File: src/rtl/mem_wb_stage_pkg.sv
// Shared types and constants for the MEM/WB stage: FSM encoding, widths and
// the alignment helper used to screen data-memory accesses.
package mem_wb_stage_pkg;

  localparam int DATA_W_DEF = 32;
  localparam int REG_W      = 5;

  typedef enum logic {
    ST_IDLE = 1'b0,
    ST_WAIT = 1'b1
  } state_t;

  // A word access must have its two low address bits clear.
  function automatic logic is_misaligned(input logic [1:0] addr_lsb);
    return addr_lsb != 2'b00;
  endfunction

endpackage

File: src/rtl/mem_wb_stage_if.sv
// Data-memory request/acknowledge bus.
//   req is held high by the stage while an access is outstanding, together with
//   stable we/addr/wdata; the memory answers with ack=1 for exactly the cycle in
//   which the access completes, with rdata valid in that same cycle. A request
//   may be withdrawn without an ack (timeout abort or reset), so the memory side
//   must tolerate a dropped request.
interface mem_wb_stage_if #(
  parameter int DATA_W = 32
);
  logic              req;
  logic              we;
  logic [DATA_W-1:0] addr;
  logic [DATA_W-1:0] wdata;
  logic [DATA_W-1:0] rdata;
  logic              ack;

  modport master (
    output req, we, addr, wdata,
    input  rdata, ack
  );

  modport slave (
    input  req, we, addr, wdata,
    output rdata, ack
  );
endinterface

File: src/rtl/mem_wb_stage_timer.sv
// Wait-cycle counter for an outstanding memory access. Kept apart from the FSM
// so the abort threshold lives in one place.
module mem_wb_stage_timer #(
  parameter int TIMEOUT = 16
) (
  input  logic clk,
  input  logic rst_n,
  input  logic clear,
  input  logic enable,
  output logic expired
);

  localparam int CNT_W = $clog2(TIMEOUT + 1);
  localparam logic [CNT_W-1:0] LIMIT = CNT_W'(TIMEOUT);

  logic [CNT_W-1:0] count_q;

  // Count unanswered request cycles; clear wins over enable.
  always_ff @(posedge clk) begin
    if (!rst_n) begin
      count_q <= '0;
    end else if (clear) begin
      count_q <= '0;
    end else if (enable) begin
      count_q <= count_q + CNT_W'(1);
    end
  end

  assign expired = (count_q == LIMIT);

endmodule

File: src/rtl/mem_wb_stage.sv
// MEM/WB stage: performs the data-memory access for the instruction leaving
// EX/MEM, stalls upstream while the access is outstanding, and registers the
// write-back result. Misaligned and timed-out accesses raise sticky flags.
module mem_wb_stage
  import mem_wb_stage_pkg::*;
#(
  parameter int DATA_W  = DATA_W_DEF,
  parameter int TIMEOUT = 16
) (
  input  logic              clk,
  input  logic              rst_n,
  input  logic              regWrite_MEM,
  input  logic              memToReg_MEM,
  input  logic              memWrite_MEM,
  input  logic              enable_MEM,
  input  logic [DATA_W-1:0] ALUresult_MEM,
  input  logic [REG_W-1:0]  writeReg_MEM,
  input  logic [DATA_W-1:0] editData_MEM,
  output logic              stall_MEM,
  mem_wb_stage_if.master    dmem,
  output logic              regWrite_WB,
  output logic [REG_W-1:0]  writeReg_WB,
  output logic [DATA_W-1:0] writeData_WB,
  output logic              bus_err,
  output logic              misalign_err,
  output state_t            dbg_state
);

  state_t state_q, state_d;

  // Holding copies of the access, used for the whole WAIT period.
  logic [DATA_W-1:0] h_addr, h_wdata;
  logic              h_we, h_m2r, h_rw;
  logic [REG_W-1:0]  h_reg;

  // Completion sources: live fields in IDLE (zero-wait), held fields in WAIT.
  logic [DATA_W-1:0] c_addr;
  logic              c_we, c_m2r, c_rw;
  logic [REG_W-1:0]  c_reg;

  logic              mem_op;
  logic              req, we, stall;
  logic [DATA_W-1:0] addr, wdata;
  logic              capture, complete, bubble, pass;
  logic              set_mis, set_bus;
  logic              t_clear, t_en, t_expired;

  assign mem_op = enable_MEM | memWrite_MEM;

  mem_wb_stage_timer #(.TIMEOUT(TIMEOUT)) u_timer (
    .clk     (clk),
    .rst_n   (rst_n),
    .clear   (t_clear),
    .enable  (t_en),
    .expired (t_expired)
  );

  // State register.
  always_ff @(posedge clk) begin
    if (!rst_n) state_q <= ST_IDLE;
    else        state_q <= state_d;
  end

  // Next state, bus drive, stall and write-back control.
  always_comb begin
    state_d  = state_q;
    req      = 1'b0;
    we       = memWrite_MEM;
    addr     = ALUresult_MEM;
    wdata    = editData_MEM;
    stall    = 1'b0;
    capture  = 1'b0;
    complete = 1'b0;
    bubble   = 1'b0;
    pass     = 1'b0;
    set_mis  = 1'b0;
    set_bus  = 1'b0;
    t_clear  = 1'b0;
    t_en     = 1'b0;
    c_addr   = ALUresult_MEM;
    c_we     = memWrite_MEM;
    c_m2r    = memToReg_MEM;
    c_rw     = regWrite_MEM;
    c_reg    = writeReg_MEM;
    case (state_q)
      ST_IDLE: begin
        if (!mem_op) begin
          pass    = 1'b1;
          t_clear = 1'b1;
        end else if (is_misaligned(ALUresult_MEM[1:0])) begin
          set_mis = 1'b1;
          bubble  = 1'b1;
          t_clear = 1'b1;
        end else begin
          req     = 1'b1;
          capture = 1'b1;
          if (dmem.ack) begin
            complete = 1'b1;
            t_clear  = 1'b1;
          end else begin
            stall   = 1'b1;
            bubble  = 1'b1;
            t_en    = 1'b1;
            state_d = ST_WAIT;
          end
        end
      end
      ST_WAIT: begin
        req    = 1'b1;
        we     = h_we;
        addr   = h_addr;
        wdata  = h_wdata;
        c_addr = h_addr;
        c_we   = h_we;
        c_m2r  = h_m2r;
        c_rw   = h_rw;
        c_reg  = h_reg;
        if (dmem.ack) begin
          complete = 1'b1;
          t_clear  = 1'b1;
          state_d  = ST_IDLE;
        end else if (t_expired) begin
          set_bus = 1'b1;
          bubble  = 1'b1;
          t_clear = 1'b1;
          state_d = ST_IDLE;
        end else begin
          stall  = 1'b1;
          bubble = 1'b1;
          t_en   = 1'b1;
        end
      end
      default: state_d = ST_IDLE;
    endcase
    // No request or stall may escape while reset is asserted.
    if (!rst_n) begin
      req   = 1'b0;
      stall = 1'b0;
    end
  end

  assign dmem.req   = req;
  assign dmem.we    = we;
  assign dmem.addr  = addr;
  assign dmem.wdata = wdata;
  assign stall_MEM  = stall;
  assign dbg_state  = state_q;

  // Capture the access when it is launched from IDLE.
  always_ff @(posedge clk) begin
    if (!rst_n) begin
      h_addr  <= '0;
      h_wdata <= '0;
      h_we    <= 1'b0;
      h_m2r   <= 1'b0;
      h_rw    <= 1'b0;
      h_reg   <= '0;
    end else if (capture) begin
      h_addr  <= ALUresult_MEM;
      h_wdata <= editData_MEM;
      h_we    <= memWrite_MEM;
      h_m2r   <= memToReg_MEM;
      h_rw    <= regWrite_MEM;
      h_reg   <= writeReg_MEM;
    end
  end

  // MEM/WB register: ALU pass-through, access completion, or bubble.
  always_ff @(posedge clk) begin
    if (!rst_n) begin
      regWrite_WB  <= 1'b0;
      writeReg_WB  <= '0;
      writeData_WB <= '0;
    end else if (pass) begin
      regWrite_WB  <= regWrite_MEM;
      writeReg_WB  <= writeReg_MEM;
      writeData_WB <= ALUresult_MEM;
    end else if (complete) begin
      regWrite_WB  <= c_rw & ~c_we;
      writeReg_WB  <= c_reg;
      writeData_WB <= c_m2r ? dmem.rdata : c_addr;
    end else if (bubble) begin
      regWrite_WB  <= 1'b0;
    end
  end

  // Sticky error flags, cleared only by reset.
  always_ff @(posedge clk) begin
    if (!rst_n) begin
      bus_err      <= 1'b0;
      misalign_err <= 1'b0;
    end else begin
      if (set_bus) bus_err      <= 1'b1;
      if (set_mis) misalign_err <= 1'b1;
    end
  end

endmodule

File: src/flat_wrapper.sv
// flat-port wrapper written by rule: the top's interface ports become plain ports
module mem_wb_stage_flat import mem_wb_stage_pkg::*;
#(
  parameter int DATA_W  = DATA_W_DEF,
  parameter int TIMEOUT = 16
)
  (clk, rst_n, regWrite_MEM, memToReg_MEM, memWrite_MEM, enable_MEM, ALUresult_MEM, writeReg_MEM, editData_MEM, stall_MEM, regWrite_WB, writeReg_WB, writeData_WB, bus_err, misalign_err, dbg_state, dmem_req, dmem_we, dmem_addr, dmem_wdata, dmem_rdata, dmem_ack);
  mem_wb_stage_if #(.DATA_W(DATA_W)) dmem_i ();
  input  logic clk;
  input  logic rst_n;
  input  logic regWrite_MEM;
  input  logic memToReg_MEM;
  input  logic memWrite_MEM;
  input  logic enable_MEM;
  input  logic [DATA_W-1:0] ALUresult_MEM;
  input  logic [REG_W-1:0] writeReg_MEM;
  input  logic [DATA_W-1:0] editData_MEM;
  output logic stall_MEM;
  output logic regWrite_WB;
  output logic [REG_W-1:0] writeReg_WB;
  output logic [DATA_W-1:0] writeData_WB;
  output logic bus_err;
  output logic misalign_err;
  output state_t dbg_state;
  output wire logic [$bits(dmem_i.req)-1:0] dmem_req;
  output wire logic [$bits(dmem_i.we)-1:0] dmem_we;
  output wire logic [$bits(dmem_i.addr)-1:0] dmem_addr;
  output wire logic [$bits(dmem_i.wdata)-1:0] dmem_wdata;
  input wire logic [$bits(dmem_i.rdata)-1:0] dmem_rdata;
  input wire logic [$bits(dmem_i.ack)-1:0] dmem_ack;
  assign dmem_req = dmem_i.req;
  assign dmem_we = dmem_i.we;
  assign dmem_addr = dmem_i.addr;
  assign dmem_wdata = dmem_i.wdata;
  assign dmem_i.rdata = dmem_rdata;
  assign dmem_i.ack = dmem_ack;
  mem_wb_stage #(.DATA_W(DATA_W), .TIMEOUT(TIMEOUT)) u_core (.clk(clk), .rst_n(rst_n), .regWrite_MEM(regWrite_MEM), .memToReg_MEM(memToReg_MEM), .memWrite_MEM(memWrite_MEM), .enable_MEM(enable_MEM), .ALUresult_MEM(ALUresult_MEM), .writeReg_MEM(writeReg_MEM), .editData_MEM(editData_MEM), .stall_MEM(stall_MEM), .dmem(dmem_i), .regWrite_WB(regWrite_WB), .writeReg_WB(writeReg_WB), .writeData_WB(writeData_WB), .bus_err(bus_err), .misalign_err(misalign_err), .dbg_state(dbg_state));
endmodule
File: config.mk
export PLATFORM = asap7
export DESIGN_NAME = mem_wb_stage_flat
export DESIGN_NICKNAME = d
export VERILOG_FILES = /design/src/rtl/mem_wb_stage_pkg.sv /design/src/rtl/mem_wb_stage_if.sv /design/src/rtl/mem_wb_stage_timer.sv /design/src/rtl/mem_wb_stage.sv /design/src/flat_wrapper.sv
export SDC_FILE = /design/constraint.sdc
export NUM_CORES = 1
export LEC_CHECK = 0
export BUFFER_PORTS_ARGS = -buffer_cell BUFx2_ASAP7_75t_R
export CAP_MARGIN = 25
export CORE_MARGIN = 1
export CORE_UTILIZATION = 55
export CORNER = TC
export CTS_BUF_LIST = BUFx8_ASAP7_75t_R BUFx16f_ASAP7_75t_R
export DETAILED_ROUTE_END_ITERATION = 16
export HOLD_SLACK_MARGIN = 2.0
export PLACE_DENSITY_LB_ADDON = 0.25
export SLEW_MARGIN = 20
export SYNTH_ARGS = -nofsm -noshare
export SYNTH_HDL_FRONTEND = slang
export SYNTH_HIERARCHICAL = 1
export SYNTH_MINIMUM_KEEP_SIZE = 0
export SYNTH_SLANG_ARGS = --single-unit
File: constraint.sdc
# times in ps, capacitances in fF
create_clock -name clk -period 410 [get_ports clk]
set_input_delay 41 -clock clk [delete_from_list [all_inputs] [get_ports clk]]
set_output_delay 41 -clock clk [all_outputs]
set_load 3 [all_outputs]
==> results list, run 1 <==
- Transition time at the pin with the least slew margin: about 190 ps
- The worst hold path belongs to the class in2reg.
- Insertion delay to the later sink of the worst-skew pair: a little under 80 ps
- Count of antenna diodes in the layout: 0
* Number of hold-slack violations in the final timing report: 0
* I/O pin total: approximately 220
- Total negative setup slack: 0 ps
* Global-route track usage on M3: a little over a fifth
* Vias/cell: 7.10
- Hold path startpoint: ALUresult_MEM[29]
* Overall fraction of global-route tracks in use: between 10 and 15%
- Die height: 16.1 um
- For the worst flop-to-flop path, the logic depth is 5.
- CTS built an H-tree with a depth of 4.
- Post-Route WL: between 2000 and 2500 um
- For this run, the top clock speed supported by timing is between 2000 and 3000 MHz.
* Synthesized netlist cell count: between 800 and 900
- Global-route layer with the greatest usage: M2
- After synthesis, the most frequently instantiated cells are 193 x NAND2x1, 118 x DFFHQNx1, 106 x OA211x2.
- Overflow left after global routing: 0
- From synthesis to final layout, the design area changed by 24.0%.
- The first detailed-routing pass took 4 iterations.
* Final cycle utilization of the critical path: 94.0%
- Maximum number of pins on one net before global-route repair: 120
- At the end of the flow, the number of nets in the layout was 1196.
- The first global-routing pass estimated slightly below 4000 um of wire.
- Counting flops and latches in the post-synthesis netlist gives around 120.
- Via count of the first global-routing pass: a little over 8000
* Number of buffers added on ports: 215
- Setup repair after global routing left no endpoint under its margin.
- The largest registers in the layout are u_core/h_addr x32, u_core/h_wdata x32, u_core/writeData_WB x32.
- P per Cell Area: between 8000 and 9000 nW/um^2
- Most frequent cell after synthesis: NAND2x1
- Synthesized area divided by synthesized cell count: between 0.1 and 0.15 um^2
- Die width: between 15 and 20 um
- DRC violations left: 0
* Buffer levels on the longest clock path: 2
* Crit path buf inv count: 3
* Synthesized net count: ~960
- Max cap viols: 0
- The worst setup path is captured at an output pin.
- Yosys synthesis warning count: 34
- Total clock buffers created by CTS: 17
- Grouping stages by cell kind, the critical path spends the most delay in buffers and inverters.
* Worst slew margin relative to its limit: between 40% and 50%
* Count of vias placed by the detailed router: between 8000 and 9000
- Start-to-end type of the worst setup path: reg2out
- Synth cell types: 34
- In the synthesized netlist the dominant register cell turns out to be DFFHQNx1.
- Crit path required time: 369 ps
* Floorplan row count: between 50 and 60
- List of cells traversed by the critical path: INVx4, BUFx10, NAND2x1, OA21x2, BUFx2
- Setup clock skew after layout: about 5.7 ps
* Area share of the largest cell type after synthesis: 31.5%
- CTS tree: built
- The share of the Yosys chip area taken by registers is about a third.
- The synthesized design spends more area on one cell type than any other, namely DFFHQNx1.
- Cell area after technology mapping: around 110 um^2
- The startpoint identified for the worst register-to-register timing path is u_core/dbg_state$_DFF_P_.
* Clock-pin slew on the worst setup and hold paths: about 12 ps
- DIE AREA: about 260 um^2
- In this run, the number of DRC markers left after iteration 0 of detailed routing was roughly 250.
- The core region is 193 um^2.
* Capturing point of the worst reg2reg path: u_core/h_addr[9]$_SDFFE_PN0P_
- After filler insertion, the fill cell instance count of the layout stands at roughly 1000.
- GR M4 Demand/Resource: roughly 4.4%
* Ratio of cells with drive above 1 in the final layout: a little over half
- The analysis attributes to cell leakage a power of about 120 nW.
- Startpoint type of the worst setup path: flop
- Among all stages on the critical path, the largest delay is contributed by DFFHQNx2.
- Routed wirelength normalized by instance count: 2.03 um
- The HPWL after detailed placement is about 1600 um.
* WHS Endpoint: u_core/h_addr[29]$_SDFFE_PN0P_
- The number of slew-limit violations in the final report was 0.
- Summing internal, switching and leakage power gives approximately 1.2 mW.
* Setup slack of the worst register-to-register path: between 100 and 150 ps
- Setup violations remaining at the end of the flow were counted as 0.
- Clock tree root driver cell: BUFx8
- The worst hold path was traced through 2 stages.
* Initial cell density of the core: between 50% and 60%
* Post-route minimum period: between 300 and 400 ps
- Number of gates resized after cts: 0
* Result of the run: finished, final reports clean
* Global routing usage on M2: about a quarter
* Final antenna-violating net count: 0
- In this design, the stage delay of the slowest critical-path cell is 83 ps.
- IR analysis of the VDD net gives a maximum drop of between 0.004 and 0.005 V.
- Routability-driven placement finished with a final weighted congestion of approximately 0.55.
- In this run the worst path has a maximum fanout of between 100 and 150.
- Async set or reset register ratio after synthesis: 0%
- The clock drives approximately 120 sinks.
- Top cells by area, synth: DFFHQNx1 32%, NAND2x1 15%, OA211x2 11%
- Data arrival time of the worst path: around 340 ps
stage by stage:
step | worst slack, ps | cells | cell area, um^2 | util [%] | hold WS [ps]
2_1_floorplan | 96.4 | 854 | 109 | - | 58.0
3_3_place_gp | 105 | 1106 | 122 | 63.3 | 60.1
3_5_place_dp | 103 | 1106 | 122 | 63.3 | 60.1
4_1_cts | 25.5 | 1203 | 135 | 70.0 | 2.77
5_1_grt | 16.7 | 1203 | 135 | 70.0 | 2.33
6_report | 24.5 | 1203 | 135 | 70.0 | 5.09
worst max-delay path by stage:
| stage | start | endpoint | cells past startpoint |
|---|---|---|---|
| finish | u_core/dbg_state$_DFF_P_ | dmem_wdata[24] | 5 |
| CTS | u_core/dbg_state$_DFF_P_ | dmem_we | 5 |
| global placement | u_core/dbg_state$_DFF_P_ | u_core/writeData_WB[15]$_SDFFE_PN0P_ | 4 |
| floorplan | u_core/dbg_state$_DFF_P_ | u_core/u_timer/count_q[2]$_SDFFE_PP0P_ | 9 |
| global route | u_core/dbg_state$_DFF_P_ | dmem_we | 5 |
| detailed placement | u_core/dbg_state$_DFF_P_ | u_core/writeData_WB[15]$_SDFFE_PN0P_ | 4 |
placed cells by master (no fill, tap or decap), types with 2 or more instances in the layout:
master / instances
OAI21x1: 3
BUFx2: 280
AND4x1: 2
DFFHQNx1: 117
AO31x2: 17
NOR2x1: 17
AND2x2: 43
AO211x2: 15
BUFx3: 5
OA21x2: 74
OA211x2: 106
BUFx8: 3
BUFx16f: 21
AOI221x1: 17
AND3x1: 10
AO32x1: 15
INVx5: 4
INVx2: 4
OR2x2: 2
BUFx6f: 5
AO21x1: 34
NAND2x1: 193
INVx1: 83
OA31x2: 15
metal layers:
layer / up-vias / wire [um]
M7: - / 0
M6: 0 / 0
M5: 2 / 127
M4: 131 / 248
M3: 498 / 1140
M2: 4493 / 925
M1: 3420 / -
kinds of logic after synthesis:
logic type                after synthesis  share of synthesized area (%)
AOI/OAI and AO/OA                     299                           36.3
and+or+nand+nor                       273                           22.1
buffers and inverters                 162                           9.78
DFF                                   118                           31.5
xor gates and xnor gates                2                          0.307
power by group:
part           internal [mW]  total [mW]  leakage, nW  switching, mW
registers              0.374       0.391         26.5         0.0170
logic                  0.121       0.243         78.9          0.121
clock network          0.383       0.567         12.4          0.184
area by class of cell:
cell class                      count  area (um^2)  share of cell area (%)
Clock buffer                       24         7.26                    5.37
Clock inverter                      8        0.962                   0.711
Inverter                           86         3.83                    2.83
Multi-Input combinational cell    574         64.1                    47.4
Sequential cell                   118         34.4                    25.4
Tap cell                          102         2.97                    2.20
Timing Repair Buffer              291         21.8                    16.1
repair_timing:
action / in CTS / in global routing
hold endpoints to repair: 66 / 0
hold buffers: 65 / 0
setup buffers: 0 / 0
No activity file was read; power rests on OpenSTA's default activity.
==> inputs of run 2 (changes only) <==
==> constraint.sdc (replaced) <==
# times in ps, capacitances in fF
create_clock -name clk -period 410 [get_ports clk]
set_input_delay 20.5 -clock clk [delete_from_list [all_inputs] [get_ports clk]]
set_output_delay 20.5 -clock clk [all_outputs]
set_load 3 [all_outputs]
==> run 2 against run 1 <==
The run now ends with setup timing unresolved. Non-clock buffer count grew 92. Utilization grew 2.8 points. Hold slack lost 0.91 ps. Clock power shrank 9.0%. Critical path type unchanged. Critical endpoint is now dmem_addr[21].
==> results list, run 2 (same netlist as run 1, synthesis figures left out) <==
* H-tree depth: 4 (unchanged)
- Vias/cell: 7.07 (was 7.10)
* Die height: 16.1 um (unchanged)
* Buffer levels on the longest clock path: 2 (unchanged)
* Transition time at the pin with the least slew margin: 300 ps (was 186 ps)
- Result of the run: complete, but fails checks (was finished, final reports clean)
- DRC violations left: 0 (unchanged)
* Die width: 16.1 um (unchanged)
* Most frequent standard cell in the layout excluding fill and tap cells: BUFx2 (unchanged)
- Worst-case setup margin in the final layout: -14.1 ps (was 24.5 ps)
- The total congestion overflow came to 0 (unchanged).
- The number of maximum-capacitance constraint violations is 0 (unchanged).
- Floorplan row count: 51 (unchanged)
- Data arrival time of the worst path: 404 ps (was 345 ps)
- Commonest cells after routing, fill and taps aside: 372 x BUFx2, 193 x NAND2x1, 117 x DFFHQNx1, 106 x OA211x2, 84 x INVx1 (was 280 x BUFx2, 193 x NAND2x1, 117 x DFFHQNx1, 106 x OA211x2, 83 x INVx1).
- Half-perimeter wire length after placement: 1630 um (was 1640 um)
* Setup clock skew after layout: 5.37 ps (was 5.69 ps)
- The detailed router's first-iteration violation count was 169 (was 252).
- The number of sinks driven by the clock tree was 118 (unchanged).
* Area growth from synthesis to layout: 29.0% (was 24.0%)
* Fillers: 976 (was 1011)
- P per Cell Area: 8280 nW/um^2 (was 8870 nW/um^2)
* Top flop regs: u_core/h_addr x32, u_core/h_wdata x32, u_core/writeData_WB x32 (unchanged)
- The timing-limited maximum frequency was 2360 MHz (was 2590 MHz).
- HP Class: in2reg (unchanged)
- The cell at the root of the clock tree was BUFx8 (unchanged).
- The leakage power of the design came to 122 nW (was 118 nW).
- Via count of the first global-routing pass: 8582 (was 8119)
- The data required time at the worst endpoint was 390 ps (was 369 ps).
- The aggregate global-route resource usage was 12.0% (was 11.4%).
- The final number of setup-violating endpoints was 14 (was 0).
- The final reports fail on setup timing.
- Crit-path max FO: 123 (was 119)
- Total negative setup slack: -77.3 ps (was 0 ps)
- Maximum number of pins on one net before global-route repair: 124 (was 120)
* Ratio of cells with drive above 1 in the final layout: 58.1% (was 54.7%)
- Max-slew violation count: 0 (unchanged)
- The minimum clock period was 424 ps (was 386 ps).
* Core Footprint: 193 um^2 (unchanged)
* Worst hold stages: 4 (was 2)
- The antenna diode instance count came to 0 (unchanged).
- CTS tree: built (unchanged)
- The endpoint type of the worst setup path is an output pin (unchanged).
* Initial cell density of the core: 56.5% (unchanged)
* Hold Buf Count CTS: 157 (was 65)
- The final wirelength was 2620 um (was 2440 um).
- The number of buffers inserted by port buffering came to 215 (unchanged).
- Count of nets after finishing: 1288 (was 1196)
- Insertion delay to the later sink of the worst-skew pair: 77 ps (about the same)
- The remaining number of nets flagged by the antenna check after routing was 0 (unchanged).
- Number of gates resized after cts: 0 (unchanged)
- The number of hold-slack violations in the final timing report is 0 (unchanged).
- The wire length of the first global-routing pass is 4130 um (was 3890 um).
- Startpoint type of the worst setup path: flop (unchanged)
- Iteration count of the initial detailed-routing pass: 4 (unchanged)
* Overall power consumption: 1.17 mW (was 1.20 mW)
- The maximum ir drop on the vdd rail is 0.00404 V (about the same).
* I/O pin total: 216 (unchanged)
- The headroom to the max-slew limit was 6.13% (was 41.8%).
- Path depth of the worst reg2reg path: 5 (unchanged)
- The clock-pin slew on the worst setup and hold paths is 11 ps (was 12 ps).
- The clock buffer count from CTS is 17 (unchanged).
- The routability congestion estimate is 0.549 (was 0.554).
- Count of vias placed by the detailed router: 9150 (was 8544)
- RSZ-0062 raised after global routing: false (unchanged).
- The overall die area came to 259 um^2 (unchanged).
- Start-to-end type of the worst setup path: reg2out (unchanged)
- The final clock period utilization by the worst path came to 103% (was 94.0%).
- The routed wire length per instance is 2.02 um (was 2.03 um).
- The number of buffers inserted by post-CTS setup repair came to 0 (unchanged).
[run 2: changes by cell type in the layout (fill, tap and decap cells not counted), sizes merged]
cell | previous run | this run
CKINVDC | 1 | 0
BUF | 315 | 404
INV | 93 | 97
[run 2: per-layer routing]
layer	vias to the layer above	wire (um)	GRT usage, %
M7	-	0	0
M6	0	0	0
M5	0	113	3.81
M4	130	290	4.71
M3	596	1270	23.8
M2	4820	948	26.1
M1	3604	-	-
[run 2: worst paths after layout]
check / from / end / slack (ps)
worst max register to register: u_core/dbg_state$_DFF_P_ / u_core/writeData_WB[21]$_SDFFE_PN0P_ / 39
worst max-delay path: u_core/dbg_state$_DFF_P_ / dmem_addr[21] / -14
worst min-delay path: dmem_ack / u_core/bus_err$_SDFFE_PN0P_ / 4
worst min register to register: u_core/writeData_WB[24]$_SDFFE_PN0P_ / u_core/writeData_WB[24]$_SDFFE_PN0P_ / 61
[run 2: layout make-up]
cell class	instances	area, um^2	share of cell area, %
well taps	102	2.97	2.11
clock buffers	21	6.44	4.58
repair buffers	383	28.3	20.1
flip-flops and latches	118	34.4	24.4
multi-input cells	574	64.1	45.5
inverters	86	3.83	2.72
clock inverters	11	0.773	0.549
[run 2: worst max-delay path, cell delays in order (launching register included)]
cell,delay (ps)
DFFHQNx2,80
INVx4,16
BUFx6f,47
NAND2x1,48
OA21x2,29
BUFx2,25
[run 2: per-stage QoR]
| stage | hold slack [ps] | cell area [um^2] | utilization [%] | std cells | setup WS [ps] |
|---|---|---|---|---|---|
| global placement | 57.5 | 122 | 63.2 | 1106 | 94.6 |
| detailed placement | 57.7 | 122 | 63.2 | 1106 | 92.8 |
| floorplan | 39.0 | 109 | - | 854 | 96.4 |
| finish | 4.17 | 141 | 72.8 | 1295 | -14.1 |
| global route | 3.47 | 141 | 72.8 | 1295 | 11.3 |
| CTS | 2.93 | 141 | 72.8 | 1295 | 20.9 |
[run 2: power breakdown]
| group | total (mW) | switching (mW) | internal [mW] |
|---|---|---|---|
| Combinational | 0.259 | 0.127 | 0.133 |
| Sequential | 0.391 | 0.0170 | 0.374 |
| Clock | 0.516 | 0.175 | 0.341 |
| Total | 1.17 | 0.318 | 0.848 |
